File: src/rtl/wfq_pkg.sv
// wfq_pkg: shared widths, FSM encoding and constants for the WFQ divide stage.
// Included by wfq_div_stage and wfq_seq_divider.
package wfq_pkg;

    localparam int DEF_CLASS_WIDTH  = 5;
    localparam int DEF_WEIGHT_WIDTH = 16;
    localparam int DEF_PKT_WIDTH    = 16;
    localparam int CLASS_ID_COUNT   = 2 ** DEF_CLASS_WIDTH;

    localparam int WEIGHT_RESET = 1;

    localparam logic [DEF_WEIGHT_WIDTH-1:0] QUOTIENT_SAT = '1;

    typedef enum logic {
        IDLE = 1'b0,
        DIV  = 1'b1
    } state_t;

endpackage

File: src/rtl/wfq_seq_divider.sv
// wfq_seq_divider: radix-2 restoring divider, one dividend bit per cycle, MSB first.
// done and the result ports are valid in the cycle of the final iteration.
module wfq_seq_divider
    import wfq_pkg::*;
#(
    parameter int N = DEF_PKT_WIDTH,
    parameter int W = DEF_WEIGHT_WIDTH
) (
    input  logic         clk,
    input  logic         rstn,
    input  logic         start,
    input  logic [N-1:0] dividend,
    input  logic [W-1:0] divisor,
    output logic         done,
    output logic [W-1:0] quotient,
    output logic [W-1:0] remainder
);

    localparam int CNT_W = $clog2(N + 1);

    logic             active;
    logic [CNT_W-1:0] cnt;
    logic [W:0]       rem;
    logic [W:0]       rem_shift;
    logic [W:0]       rem_next;
    logic [N-1:0]     dvd;
    logic [N-1:0]     quo;
    logic [N-1:0]     quo_next;
    logic [W-1:0]     dsr;
    logic             ge;

    assign rem_shift = (rem << 1) | {{W{1'b0}}, dvd[N-1]};
    assign ge        = (rem_shift >= {1'b0, dsr});
    assign rem_next  = ge ? (rem_shift - {1'b0, dsr}) : rem_shift;
    assign quo_next  = (quo << 1) | N'(ge);

    assign done      = active && (cnt == CNT_W'(N - 1));
    assign quotient  = W'(quo_next);
    assign remainder = rem_next[W-1:0];

    always_ff @(posedge clk) begin
        if (!rstn) begin
            active <= 1'b0;
            cnt    <= '0;
            rem    <= '0;
            dvd    <= '0;
            quo    <= '0;
            dsr    <= '0;
        end else if (start) begin
            active <= 1'b1;
            cnt    <= '0;
            rem    <= '0;
            dvd    <= dividend;
            quo    <= '0;
            dsr    <= divisor;
        end else if (active) begin
            rem <= rem_next;
            dvd <= dvd << 1;
            quo <= quo_next;
            cnt <= cnt + 1'b1;
            if (done) begin
                active <= 1'b0;
            end
        end
    end

endmodule

File: src/rtl/wfq_div_stage.sv
// wfq_div_stage: per-class weight lookup and pkt_len/weight division for the WFQ engine.
// Define WFQ_DIV_POW2_FASTPATH_EN for single-cycle results on power-of-two weights.
module wfq_div_stage
    import wfq_pkg::*;
#(
    parameter int CLASS_WIDTH  = DEF_CLASS_WIDTH,
    parameter int WEIGHT_WIDTH = DEF_WEIGHT_WIDTH,
    parameter int PKT_WIDTH    = DEF_PKT_WIDTH
) (
    input  logic                    clk,
    input  logic                    rstn,
    input  logic                    req_valid,
    output logic                    req_ready,
    input  logic [CLASS_WIDTH-1:0]  req_class_id,
    input  logic [PKT_WIDTH-1:0]    req_pkt_len,
    input  logic                    cfg_wr_en,
    input  logic [CLASS_WIDTH-1:0]  cfg_class_id,
    input  logic [WEIGHT_WIDTH-1:0] cfg_weight,
    output logic                    div_valid,
    output logic [CLASS_WIDTH-1:0]  div_class_id,
    output logic [WEIGHT_WIDTH-1:0] div_quotient,
    output logic [WEIGHT_WIDTH-1:0] div_remain
);

    localparam int N_CLASS = 2 ** CLASS_WIDTH;

    logic [WEIGHT_WIDTH-1:0] wtab [N_CLASS];
    state_t                  state;
    logic [CLASS_WIDTH-1:0]  cls_q;
    logic [WEIGHT_WIDTH-1:0] w_rd;
    logic                    accept;
    logic                    w_zero;
    logic                    fast;
    logic                    start;
    logic                    div_done;
    logic [WEIGHT_WIDTH-1:0] fast_q;
    logic [WEIGHT_WIDTH-1:0] fast_r;
    logic [WEIGHT_WIDTH-1:0] core_q;
    logic [WEIGHT_WIDTH-1:0] core_r;

    assign req_ready = (state == IDLE);
    assign accept    = req_valid && req_ready;
    assign w_rd      = wtab[req_class_id];
    assign w_zero    = (w_rd == '0);

`ifdef WFQ_DIV_POW2_FASTPATH_EN
    assign fast   = !w_zero && ((w_rd & (w_rd - 1'b1)) == '0);
    assign fast_r = WEIGHT_WIDTH'(req_pkt_len) & (w_rd - 1'b1);

    always_comb begin
        fast_q = '0;
        for (int i = 0; i < WEIGHT_WIDTH; i++) begin
            if (w_rd[i]) begin
                fast_q = WEIGHT_WIDTH'(req_pkt_len) >> i;
            end
        end
    end
`else
    assign fast   = 1'b0;
    assign fast_q = '0;
    assign fast_r = '0;
`endif

    assign start = accept && !w_zero && !fast;

    wfq_seq_divider #(
        .N (PKT_WIDTH),
        .W (WEIGHT_WIDTH)
    ) u_div (
        .clk       (clk),
        .rstn      (rstn),
        .start     (start),
        .dividend  (req_pkt_len),
        .divisor   (w_rd),
        .done      (div_done),
        .quotient  (core_q),
        .remainder (core_r)
    );

    always_ff @(posedge clk) begin
        if (!rstn) begin
            state        <= IDLE;
            cls_q        <= '0;
            div_valid    <= 1'b0;
            div_class_id <= '0;
            div_quotient <= '0;
            div_remain   <= '0;
            for (int i = 0; i < N_CLASS; i++) begin
                wtab[i] <= WEIGHT_WIDTH'(WEIGHT_RESET);
            end
        end else begin
            div_valid <= 1'b0;
            // Table read above sees the pre-write value on a same-cycle hit.
            if (cfg_wr_en) begin
                wtab[cfg_class_id] <= cfg_weight;
            end
            unique case (state)
                IDLE: begin
                    if (accept) begin
                        cls_q <= req_class_id;
                        if (w_zero || fast) begin
                            div_valid    <= 1'b1;
                            div_class_id <= req_class_id;
                            div_quotient <= w_zero ? '1 : fast_q;
                            div_remain   <= w_zero ? '0 : fast_r;
                        end else begin
                            state <= DIV;
                        end
                    end
                end
                DIV: begin
                    if (div_done) begin
                        div_valid    <= 1'b1;
                        div_class_id <= cls_q;
                        div_quotient <= core_q;
                        div_remain   <= core_r;
                        state        <= IDLE;
                    end
                end
                default: state <= IDLE;
            endcase
        end
    end

endmodule

File: config.mk
export PLATFORM = asap7
export DESIGN_NAME = wfq_div_stage
export DESIGN_NICKNAME = d
export VERILOG_FILES = /design/src/rtl/wfq_pkg.sv /design/src/rtl/wfq_seq_divider.sv /design/src/rtl/wfq_div_stage.sv
export SDC_FILE = /design/constraint.sdc
export NUM_CORES = 1
export LEC_CHECK = 0
export BUFFER_PORTS_ARGS = -buffer_cell BUFx2_ASAP7_75t_R
export CAP_MARGIN = 5
export CORE_ASPECT_RATIO = 1.25
export CORE_MARGIN = 1.5
export CORE_UTILIZATION = 55
export CORNER = TC
export DETAILED_ROUTE_END_ITERATION = 8
export PLACE_DENSITY_LB_ADDON = 0.05
export SLEW_MARGIN = 0
export SYNTH_ARGS = -nofsm -noshare
export SYNTH_HDL_FRONTEND = slang
export SYNTH_HIERARCHICAL = 1
export SYNTH_MINIMUM_KEEP_SIZE = 0
export SYNTH_SLANG_ARGS = --single-unit
File: constraint.sdc
# times in ps, capacitances in fF
create_clock -name clk -period 500 [get_ports clk]
set_input_delay 50 -clock clk [delete_from_list [all_inputs] [get_ports clk]]
set_output_delay 50 -clock clk [all_outputs]
set_load 2 [all_outputs]
==> Word level (Yosys, flattened, before mapping) <==
Memory sizes are Yosys's and may differ from the RTL's.
Cells that the tools add are included.
{ "op_classes": {"add_sub_neg": 2, "n_lt_le_gt_ge": 1, "eq_ne": 4, "mux": 32, "bitwise_logic": 4, "reduce_logical": 10} }
{ "ops": {"columns": ["operator", "n"], "rows": [
  ["$mux 16", 10],
  ["$pmux 16 s2", 2],
  ["$mux 5", 4],
  ["$ge 17x16->1", 1],
  ["$or 17x1->17", 1],
  ["$logic_not 16->1", 1],
  ["$or 16x1->16", 1],
  ["$reduce_or 16->1", 1],
  ["$sub 16x16->16", 1],
  ["$mux 1", 13],
  ["$pmux 5 s2", 1],
  ["$ne 2x1->1 const B", 3],
  ["$add 5x1->5 const B", 1],
  ["$eq 5x4->1 const B", 1],
  ["$pmux 1 s2", 2],
  ["$logic_and 1x1->1", 3],
  ["$reduce_and 3->1", 1],
  ["$not 1->1", 2],
  ["$reduce_and 2->1", 1],
  ["$reduce_bool 2->1", 1],
  ["$reduce_or 2->1", 1],
  ["$logic_not 1->1", 1]
]} }
{ "word_totals": {"ff_bits": 113, "ramBits": 512, "output_inout_bits": 39, "wordCells": 66, "n_memories": 1} }
{ "mem_list": {"columns": ["memory", "words", "width", "read_ports", "rd_clocked_by_memory_dff", "write_ports", "line_no", "source"], "rows": [
  ["wtab", 32, 16, 1, 0, 32, "wfq_div_stage.sv:27", "logic [WEIGHT_WIDTH-1:0] wtab [N_CLASS];"]
]} }

==> Longest topological paths before layout <==
Gate-level depths: netlist of run 1.
{ "logic_depth": {"word_depth": 5, "mapped_depth": 19, "mapped_depth_nobuf": 13} }

==> Cells and area by module <==
The synthesis of run 1 kept the hierarchy.
{ "modules_own_cells": {"columns": ["module", "n_inst", "cells_per_inst", "area_per_inst_um2", "seq_area_each_um2"], "rows": [
  ["wfq_div_stage", 1, 3331, 387.128, 162.130],
  ["wfq_seq_divider", 1, 482, 60.507, 20.120]
]} }

==> Worst setup path before layout of run 1 <==
No wires, ideal clock.
{ "synth_path": {"kind": "input port to flip-flop", "start": "input req_class_id[2]", "end": "register u_div.rem[12]", "setup_time_ps": 19.4, "arrival_time_ps": 530.0, "required_time_ps": 480.6, "path_slack_ps": -49.4, "cell_stages": 18, "path_buffers": 5, "cell_sequence": "BUFx3 INVx2 BUFx2 OA211x2 OR3x1 AO33x2 AO221x1 BUFx2 OR4x1 OR4x1 AND3x1 BUFx2 INVx1 AND2x2 BUFx2 AND3x1 AO32x1 AO21x1"} }
{ "synth_between": {"elab_chain_len": 5} }
{ "synth_lines": {"columns": ["item", "line_no", "source"], "rows": [
  ["start: declaration", "wfq_div_stage.sv:14", "input logic [CLASS_WIDTH-1:0] req_class_id,"],
  ["$mem_v2 32x16", null, null],
  ["named net w_rd[6]", "wfq_div_stage.sv:30", "logic [WEIGHT_WIDTH-1:0] w_rd;"],
  ["$logic_not 16->1", "wfq_div_stage.sv:44", "assign w_zero = (w_rd == '0);"],
  ["$logic_not 1->1", "wfq_div_stage.sv:64", "assign start = accept && !w_zero && !fast;"],
  ["$logic_and 1x1->1", "wfq_div_stage.sv:64", null],
  ["named net start", "wfq_div_stage.sv:34", "logic start;"],
  ["$reduce_or 2->1 (no line)", null, null],
  ["end signal: assignment", "wfq_seq_divider.sv:57", "rem <= rem_next;"],
  ["end: declaration", "wfq_seq_divider.sv:23", "logic [W:0] rem;"]
]} }
The timed path passes the listed nets, and every way through them passes these cells.
A chain may end at the register's enable or synchronous reset.

==> Final worst setup path of run 1 <==
{ "layout_path": {"start": "memory wtab[30][3] (netlist bit)", "end": "register u_div.rem[12]"} }
{ "layout_between": {"elab_chain_len": 5} }
{ "layout_lines": {"columns": ["item", "line_no"], "rows": [
  ["start: declaration", "wfq_div_stage.sv:27"],
  ["$mem_v2 32x16", null],
  ["$logic_not 16->1", "wfq_div_stage.sv:44"],
  ["$logic_not 1->1", "wfq_div_stage.sv:64"],
  ["$logic_and 1x1->1", "wfq_div_stage.sv:64"],
  ["named net start", "wfq_div_stage.sv:34"],
  ["$reduce_or 2->1 (no line)", null]
]} }
The timed path passes the listed nets, and every way through them passes these cells.

==> impl_metrics.json, run 1 <==
{
  "finalSetupViolations": 0,
  "drv_slew": 0,
  "synth_warnings": 33,
  "worstRegToRegCells": 13,
  "yosys.area.top_type": "DFFHQNx1",
  "ys_ff_latch": 625,
  "port_buffers": 84,
  "ant_nets": 0,
  "relSlewSlack_pct": 14.6,
  "globalRouteTotalUtil_pct": 13.1,
  "seqCellArea_um2": 182,
  "cts-resized-gates": 0,
  "whs_path_depth": 4,
  "cp_max_fo": 14,
  "tightest_slew_ps": 273,
  "die_w_um": 28.5,
  "async_reset_ff_share_pct": 0,
  "fp.dieH_um": 34.9,
  "drc": 0,
  "multiInputGateArea_um2": 213,
  "grt-ovfl-total": 0,
  "fp-row-count": 117,
  "cp-start-kind": "register",
  "place_congestion": 0.598,
  "p_leak_uw": 0.462,
  "dr.pass1.iters": 6,
  "cp_data_arrival_time_ps": 553,
  "p_per_area_nw_per_um2": 6770,
  "cp.required_ps": 579,
  "place_area_um2": 451,
  "hold_ws_ps": 8.95,
  "cts_tree": "built",
  "clkTransAtPathRegs_ps": 17,
  "die-area_um2": 995,
  "drv_cap": 0,
  "initial_core_util_pct": 55.6,
  "synth_area_per_cell_um2": 0.117,
  "syn_to_final_growth_pct": 4.95,
  "fillerInstances": 4306,
  "period_share_pct": 94.8,
  "dp_hpwl_mm": 7.45,
  "yosys-top-cells-area": "DFFHQNx1, AO21x1, AND3x1",
  "finClkSkew_ps": 11.7,
  "finalCriticalPeriod_ps": 474,
  "finalNetCount": 3797,
  "rsz0062_at_grt": "false",
  "layout_commonest_cell": "DFFHQNx1",
  "vdd.ir_drop.worst_mv": 3.23,
  "antenna_cells": 0,
  "final_area_um2": 470,
  "cts_sinks": 625,
  "post_drt_wl_per_cell_um": 2.80,
  "synth.distinct_cells": 42,
  "cts_root_buf": "BUFx8",
  "vias": 33400,
  "cp-end-kind": "register",
  "clock_path_buffers": 3,
  "layout.cells.most_common_list": "DFFHQNx1, AO21x1, INVx1",
  "pin_count": 85,
  "synth.top_cell.area_share_pct": 40.7,
  "hold_viol_final": 0,
  "hold_path.class": "input pin to register",
  "crit_type": "register to register",
  "fp.coreArea_um2": 805,
  "wirelength_mm": 11.4,
  "max_freq_mhz": 2110,
  "grt_pass1_wl_mm": 16.7,
  "cts_inserted_buffers": 36,
  "seq_area_frac_synth_pct": 40.7,
  "clk_latency_ps": 97,
  "dr.first_iter.drc_count": 1017,
  "synth-main-ff-cell": "DFFHQNx1",
  "run_status": "completed",
  "syn-cell-area_um2": 448,
  "htree_num_levels": 2,
  "synth_cells": 3813,
  "via_per_inst": 8.20,
  "drive_above_1_share_pct": 22.2,
  "syn_nets": 3860,
  "grt_pass1_vias": 28800,
  "grt_max_degree": 310
}
## final timing paths
kind	from	end	slack, ps
setup reg to reg	wtab[30][3]	u_div/rem[12]	26
hold reg to reg	div_quotient[5]	div_quotient[5]	53
setup / recovery	wtab[30][3]	u_div/rem[12]	26
hold / removal	req_pkt_len[4]	u_div/dvd[4]	9
## critical path: stages, from the launching register on
cell and delay (ps):
DFFHQNx1 62, NAND2x1 12, OA211x2 37, OR3x1 31, AO33x2 50, AO221x1 37, OR4x1 35, OR4x1 48
AND3x1 31, INVx4 14, AND2x4 30, AND3x1 27, AO32x1 24, AO21x1 17
## Yosys cell counts (all sizes together) (2+ instances only)
master / instances
AO32: 22
OR3: 26
OA21: 157
MAJ: 4
AOI21: 19
DFFHQN: 625
BUF: 321
OR4: 35
AND5: 2
AO22: 3
OA31: 2
NOR2: 37
AND3: 534
AND2: 78
AO33: 11
AO221: 4
OR5: 2
XNOR2: 25
INV: 622
AND4: 25
OR2: 22
AOI22: 4
AO21: 623
NAND2: 352
OA211: 227
XOR2: 8
OAI21: 18
## routing by layer
metal | track usage, % | up-vias | wire, um
M1 | - | 12500 | -
M2 | 30.6 | 18400 | 4110
M3 | 27.7 | 2241 | 5710
M4 | 2.75 | 210 | 1250
M5 | 2.45 | 2 | 305
M6 | 0 | 0 | 1
M7 | 0 | - | 0
## cells by family (layout without fill, tap and decap cells)
logic type               after synthesis  after routing  share of synthesized area, %
buffers and inverters                943            906                          11.8
AO/OA/AOI/OAI                       1093           1093                          24.2
flip-flops                           625            625                          40.7
XOR/XNOR                              33             33                          1.18
adder cells (fa/ha/maj)                5              5                         0.163
AND/OR/NAND/NOR                     1114           1114                          22.0
## per-stage QoR
stage	power, uW	util [%]	TNS (ps)	instances	setup WS [ps]
finish	3180	58.3	0	4069	25.9
global route	3240	58.3	0	4069	18.9
CTS	3180	58.2	0	4066	29.6
detailed placement	2020	56.0	-2739	3985	-40.6
global placement	2020	56.0	-2581	3985	-39.7
floorplan	1960	-	-3.40	3813	-3.40
## final cells by class
class / instances / area share (%)
well taps: 293 / 1.82
clock buffers: 57 / 3.31
flip-flops and latches: 625 / 38.8
clock inverters: 7 / 0.133
multi-input cells: 2245 / 45.3
repair buffers: 220 / 4.77
inverters: 622 / 5.86
## state kept, by name (all words and copies together), names as in the netlist, 5 cells and up
signal	flops
wtab	512
div_quotient	16
div_remain	16
u_div/dsr	16
u_div/dvd	16
u_div/rem	16
u_div/quo	15
cls_q	5
div_class_id	5
u_div/cnt	5
## report_power, final
part,internal [uW],switching (uW),leakage [uW],total (uW)
combinational,204,243,0.300,447
sequential,1510,20.9,0.137,1530
clock,662,537,0.0249,1200
total,2380,800,0.462,3180
## timing repair
item / CTS / global route
hold endpoints to repair: 17 / 0
hold buffers: 17 / 0
setup buffers: 0 / 0
Note: power is estimated with default switching activity, not from simulation.
==> run 2, diff against run 1 <==
==> constraint.sdc (replaced) <==
# times in ps, capacitances in fF
create_clock -name clk -period 605 [get_ports clk]
set_input_delay 60.5 -clock clk [delete_from_list [all_inputs] [get_ports clk]]
set_output_delay 60.5 -clock clk [all_outputs]
set_load 2 [all_outputs]
==> run 2 against run 1 <==
Compared with the run above: global-route usage is 0.28 points higher; sequential share of layout area is 0.76 points higher; sequential power down 17%; largest cell class unchanged; design area fell by 1.9%; flip-flop and latch count stayed put; the flow now finishes with violations (max-slew violations); combinational power decreased by 21%; cell count shrank 1.6%; die area stayed put; setup slack gained 61 ps.
==> impl_metrics.json, run 2 (same netlist as run 1, synthesis figures left out) <==
{
  "m4_length_mm": 1.22,
  "antenna_cells": 0,
  "p_int_uw": 1930,
  "ant_nets": 0,
  "crit_family": "simple AND/OR/NAND/NOR gates",
  "layout_commonest_cell": "DFFHQNx1",
  "cp_data_arrival_time_ps": 602,
  "globalRouteTotalUtil_pct": 13.4,
  "cts_tree": "built",
  "grt_pass1_wl_mm": 17.0,
  "grt_max_degree": 212,
  "clk_latency_ps": 97,
  "tightest_slew_ps": 343,
  "failed_checks": "max-slew violations",
  "m2Wirelength_mm": 4.09,
  "die-area_um2": 995,
  "period_share_pct": 85.7,
  "cp_max_fo": 32,
  "crit_chain": "BUFx8, BUFx6f, BUFx3, NOR2x1, AO21x1, AO222x2, OR4x1, AND4x1, OR4x1, OR4x1, AND3x1, INVx2, BUFx3, BUFx6f, NAND2x1, OA211x2",
  "dp_hpwl_mm": 7.55,
  "p_comb_share_pct": 13.6,
  "slowest_stage": "OR4x1",
  "hold_path.class": "input pin to register",
  "fp.dieH_um": 34.9,
  "cts_sinks": 625,
  "top_register": "wtab",
  "clock_power_share_pct": 37.4,
  "clock_path_buffers": 3,
  "cp.required_ps": 688,
  "fp-row-count": 117,
  "finClkSkew_ps": 10.6,
  "clkTransAtPathRegs_ps": 18,
  "cts_inserted_buffers": 34,
  "holdBufCountCts": 16,
  "fillerInstances": 4340,
  "cts_root_buf": "BUFx8",
  "cp-start-kind": "input pin",
  "vias": 33400,
  "syn_to_final_growth_pct": 2.94,
  "dr.max_layer_used": "M6",
  "switching_power_uw": 650,
  "finalCriticalPeriod_ps": 518,
  "htree_num_levels": 2,
  "p_leak_uw": 0.448,
  "cts-resized-gates": 0,
  "finalSetupViolations": 0,
  "p_sw_share_pct": 25.2,
  "drv_slew": 86,
  "layout.cells.most_common_list": "DFFHQNx1, AO21x1, INVx1",
  "crit_type": "input pin to register",
  "die_w_um": 28.5,
  "largest_reg_flops": 512,
  "post_drt_wl_per_cell_um": 2.92,
  "seqCellArea_um2": 182,
  "p_total_uw": 2580,
  "p_per_area_nw_per_um2": 5610,
  "hold_viol_final": 0,
  "cpPeakStageDelay_ps": 46,
  "grt_pass1_vias": 28800,
  "multiInputGateArea_um2": 213,
  "fin_setup_tns_ps": 0,
  "postCtsSetupBuffers": 0,
  "path_buf_inv": 6,
  "drive_above_1_share_pct": 20.8,
  "dr_wl_m3_mm": 6.06,
  "drc": 0,
  "pin_count": 85,
  "drv_cap": 0,
  "finalNetCount": 3733,
  "via_per_inst": 8.33,
  "relSlewSlack_pct": -7.12,
  "max_freq_mhz": 1930,
  "initial_core_util_pct": 55.6,
  "place_congestion": 0.622,
  "fp.coreArea_um2": 805,
  "seq_power_share_pct": 49.0,
  "port_buffers": 84,
  "grt-ovfl-total": 0,
  "vdd.ir_drop.worst_mv": 2.58,
  "rsz0062_at_grt": "false",
  "path_common_cell": "OR4x1",
  "wirelength_mm": 11.7,
  "dr.first_iter.drc_count": 991,
  "run_status": "complete, but fails checks",
  "cp-end-kind": "register",
  "dr.pass1.iters": 4
}
-- run 2: cell count changes in the layout (fill, tap and decap cells not counted), sizes merged --
cell  previous run  this run
BUF            277       214
INV            629       626
-- run 2: cell type report --
class / count / area share (%)
repair buffers: 158 / 3.11
clock buffers: 56 / 3.30
flip-flops and latches: 625 / 39.6
clock inverters: 4 / 0.0633
inverters: 622 / 5.96
well taps: 293 / 1.85
multi-input cells: 2245 / 46.2
-- run 2: stage by stage --
step / utilization (%) / setup WS [ps] / std cells / cell area [um^2] / hold WS, ps
floorplan: - / 45.1 / 3813 / 448 / 51.5
global placement: 55.2 / 12.2 / 3927 / 444 / 52.8
detailed placement: 55.2 / 10.4 / 3927 / 444 / 53.3
CTS: 57.2 / 102 / 4003 / 461 / 14.6
global route: 57.2 / 79.9 / 4003 / 461 / 9.95
finish: 57.2 / 86.7 / 4003 / 461 / 18.5
-- run 2: path summary, 6_finish.rpt --
| path | endpoint | slack (ps) | start | cells past startpoint |
|---|---|---|---|---|
| worst max-delay path | u_div/dsr[5] | 87 | req_class_id[1] | 16 |
| worst min-delay path | u_div/dvd[12] | 19 | req_pkt_len[12] | 4 |
| worst max register to register | u_div/dsr[2] | 105 | wtab[2][6] | 13 |
| worst min register to register | div_quotient[1] | 53 | div_quotient[1] | 1 |
-- run 2: power by group through the flow --
stage / registers (uW) / clock network, uW / logic, uW
4_1_cts: 1270 / 968 / 348
3_5_place_dp: 1310 / 0 / 345
2_1_floorplan: 1310 / 0 / 309
3_3_place_gp: 1310 / 0 / 344
6_report: 1270 / 966 / 351
5_1_grt: 1270 / 999 / 363
-- run 2: worst reg2reg max path: stages (launching register included) --
cell	delay (ps)
DFFHQNx1	59
NAND2x1	11
OA211x2	42
OR3x1	34
AO33x2	43
AO221x1	38
OR4x1	36
OR4x1	48
AND3x1	32
INVx2	12
BUFx3	31
BUFx6f	41
NAND2x1	23
OA211x2	39
-- run 2: layer usage --
layer / vias up / track usage (%)
M7: - / 0
M1: 12400 / -
M4: 219 / 2.83
M2: 18500 / 30.0
M6: 0 / 0
M3: 2291 / 29.4
M5: 6 / 2.36
==> run 3, diff against run 2 <==
--- a/config.mk
+++ b/config.mk
@@ -5,6 +5,7 @@
 export SDC_FILE = /design/constraint.sdc
 export NUM_CORES = 1
 export LEC_CHECK = 0
+export ABC_AREA = 1
 export BUFFER_PORTS_ARGS = -buffer_cell BUFx2_ASAP7_75t_R
 export CAP_MARGIN = 5
 export CORE_ASPECT_RATIO = 1.25
==> run 3 against run 2 <==
Compared with the run above: critical path type unchanged; register-to-register slack worse by 7 ps; synthesized cell count is 0.47% lower; global-route usage is 0.38 points lower; flip-flop and latch count stayed put; design area is 4.6% higher; the flow now finishes without violations; setup slack worse by 16 ps; fmax is 2.9% lower; core utilization is 0.20 points lower; combinational power is 58% higher; wire length is 0.99% lower; via count is 0.32% higher.
==> impl_metrics.json, run 3 <==
{
  "final_area_um2": 482,
  "synth_area_per_cell_um2": 0.124,
  "vdd.ir_drop.worst_mv": 4.37,
  "finalNonFillerCells": 3991,
  "p_sw_share_pct": 29.8,
  "cts_inserted_buffers": 35,
  "worstRegToRegCells": 17,
  "wirelength_mm": 11.6,
  "htree_num_levels": 2,
  "rsz0062_at_grt": "false",
  "ant_nets": 0,
  "drc": 0,
  "finClkSkew_ps": 10.3,
  "dp_cells": 3929,
  "async_reset_ff_share_pct": 0,
  "drv_cap": 0,
  "syn_to_final_growth_pct": 2.58,
  "run_status": "completed",
  "seq_area_frac_synth_pct": 38.8,
  "synth_comb_area_leader": "compound AO/OA/AOI/OAI gates",
  "holdBufCountCts": 0,
  "grt-ovfl-total": 0,
  "finalSetupViolations": 0,
  "cp_max_fo": 36,
  "drive_above_1_share_pct": 12.3,
  "slowest_stage": "INVx1",
  "via_per_inst": 8.38,
  "postCtsSetupBuffers": 0,
  "grt_pass1_vias": 30200,
  "switching_power_uw": 829,
  "path_common_cell": "NOR2x1",
  "crit_type": "input pin to register",
  "p_comb_share_pct": 19.9,
  "vias": 33500,
  "synthSimpleGateAreaFrac_pct": 15.3,
  "relSlewSlack_pct": 26.2,
  "synth_warnings": 33,
  "path_buf_inv": 7,
  "p_int_uw": 1950,
  "hold_path.class": "input pin to register",
  "clock_path_buffers": 3,
  "clock_power_share_pct": 33.4,
  "cp.required_ps": 674,
  "syn_nets": 3842,
  "ys_ff_latch": 625,
  "hold_ws_ps": 7.60,
  "synth_common_cells": "INVx1, DFFHQNx1, NOR2x1",
  "cp-end-kind": "register",
  "drv_slew": 0,
  "cts_sinks": 625,
  "die-area_um2": 1040,
  "antenna_cells": 0,
  "tightest_slew_ps": 236,
  "layout.cells.most_common_list": "INVx1, DFFHQNx1, NOR2x1",
  "synth.top_cell.area_share_pct": 38.8,
  "top_register": "wtab",
  "dr.pass1.iters": 4,
  "grt_pass1_wl_mm": 17.2,
  "period_share_pct": 88.2,
  "dp_hpwl_mm": 7.47,
  "cpPeakStageDelay_ps": 46,
  "place_congestion": 0.590,
  "largest_reg_flops": 512,
  "initial_core_util_pct": 55.6,
  "crit_family": "buffers and inverters",
  "clk_latency_ps": 96,
  "synth.distinct_cells": 40,
  "p_per_area_nw_per_um2": 5780,
  "fp.dieH_um": 35.7,
  "fp-row-count": 120,
  "post_drt_wl_per_cell_um": 2.90,
  "grt_max_degree": 108,
  "globalRouteTotalUtil_pct": 13.0,
  "cts_root_buf": "BUFx8",
  "cp-start-kind": "input pin",
  "cp_data_arrival_time_ps": 602,
  "synth_cells": 3795,
  "pin_count": 85,
  "yosysMostFrequentCell": "INVx1",
  "cts-resized-gates": 0,
  "whs_path_depth": 3,
  "finalCriticalPeriod_ps": 534,
  "synth_xor_area_share_pct": 1.34,
  "seq_power_share_pct": 46.8,
  "dr.first_iter.drc_count": 1009,
  "crit_chain": "BUFx8, INVx11, BUFx10, NOR2x1, OAI21x1, AOI21x1, OAI21x1, AOI21x1, NOR2x1, NAND2x1, NOR2x1, NAND2x1, NOR2x1, INVx1, NAND2x1, INVx1, INVx1, BUFx3, AND4x1, AOI211x1",
  "synth-main-ff-cell": "DFFHQNx1",
  "hold_viol_final": 0,
  "synth_compound_area_share_pct": 31.7,
  "die_w_um": 29.1,
  "p_leak_uw": 0.420,
  "fp.coreArea_um2": 845,
  "place_area_um2": 467,
  "port_buffers": 84,
  "layout_commonest_cell": "INVx1",
  "syn-cell-area_um2": 470,
  "yosys-top-cells-area": "DFFHQNx1, AO32x1, NOR2x1",
  "clkTransAtPathRegs_ps": 16,
  "synth_fa_ha_area_share_pct": 0.0434,
  "yosys.area.top_type": "DFFHQNx1",
  "finalNetCount": 3712,
  "cp.depth": 20,
  "max_freq_mhz": 1870,
  "cts_tree": "built"
}
-- run 3: final timing paths --
path,slack (ps),end,startpoint
worst min register to register,52,div_quotient[12],div_quotient[12]
worst max register to register,98,u_div/active,wtab[30][1]
worst max-delay path,71,u_div/active,req_class_id[0]
worst min-delay path,8,u_div/dvd[0],req_pkt_len[0]
-- run 3: per-stage QoR --
stage	power (uW)	setup WS [ps]	setup TNS, ps	util [%]
final	2780	71.2	0	57.0
after floorplan	1830	128	0	-
after global routing	2850	65.0	0	57.0
after global placement	1890	-6.59	-6.59	55.3
after detailed placement	1900	-3.14	-4.75	55.3
after CTS	2790	91.1	0	57.0
-- run 3: cells by family (layout without fill, tap and decap cells) --
group / count (synthesis) / in the layout
xor+xnor: 39 / 39
buf+inv: 1028 / 923
fa+ha+maj: 1 / 1
flops: 625 / 625
simple gates: 806 / 806
compound gates: 1296 / 1296
-- run 3: cell type report --
class	instances	area (um^2)
Fill cell	4527	363
Multi-Input combinational cell	2142	227
Sequential cell	625	182
Inverter	677	30.1
Timing Repair Buffer	184	18.7
Clock buffer	57	14.4
Tap cell	301	8.78
Clock inverter	5	0.365
-- run 3: metal layers --
layer	GRT usage, %	vias to the layer above	routed length (um)
M1	-	12400	-
M2	28.3	18700	3960
M3	29.8	2108	6230
M4	2.26	183	1130
M5	1.95	6	238
M6	0	0	4
M7	0	-	0
-- run 3: worst reg2reg max path: cells and delay by family (launching register included) --
family / cells / stage delay (ps)
buf+inv: 4 / 138
simple gates: 8 / 183
flops: 1 / 57
compound gates: 5 / 104
-- run 3: power by group through the flow --
stage | logic (uW) | registers (uW) | clock network (uW)
floorplan | 497 | 1340 | 0
finish | 553 | 1300 | 930
global placement | 549 | 1340 | 0
detailed placement | 553 | 1340 | 0
global route | 577 | 1300 | 967
CTS | 554 | 1300 | 933
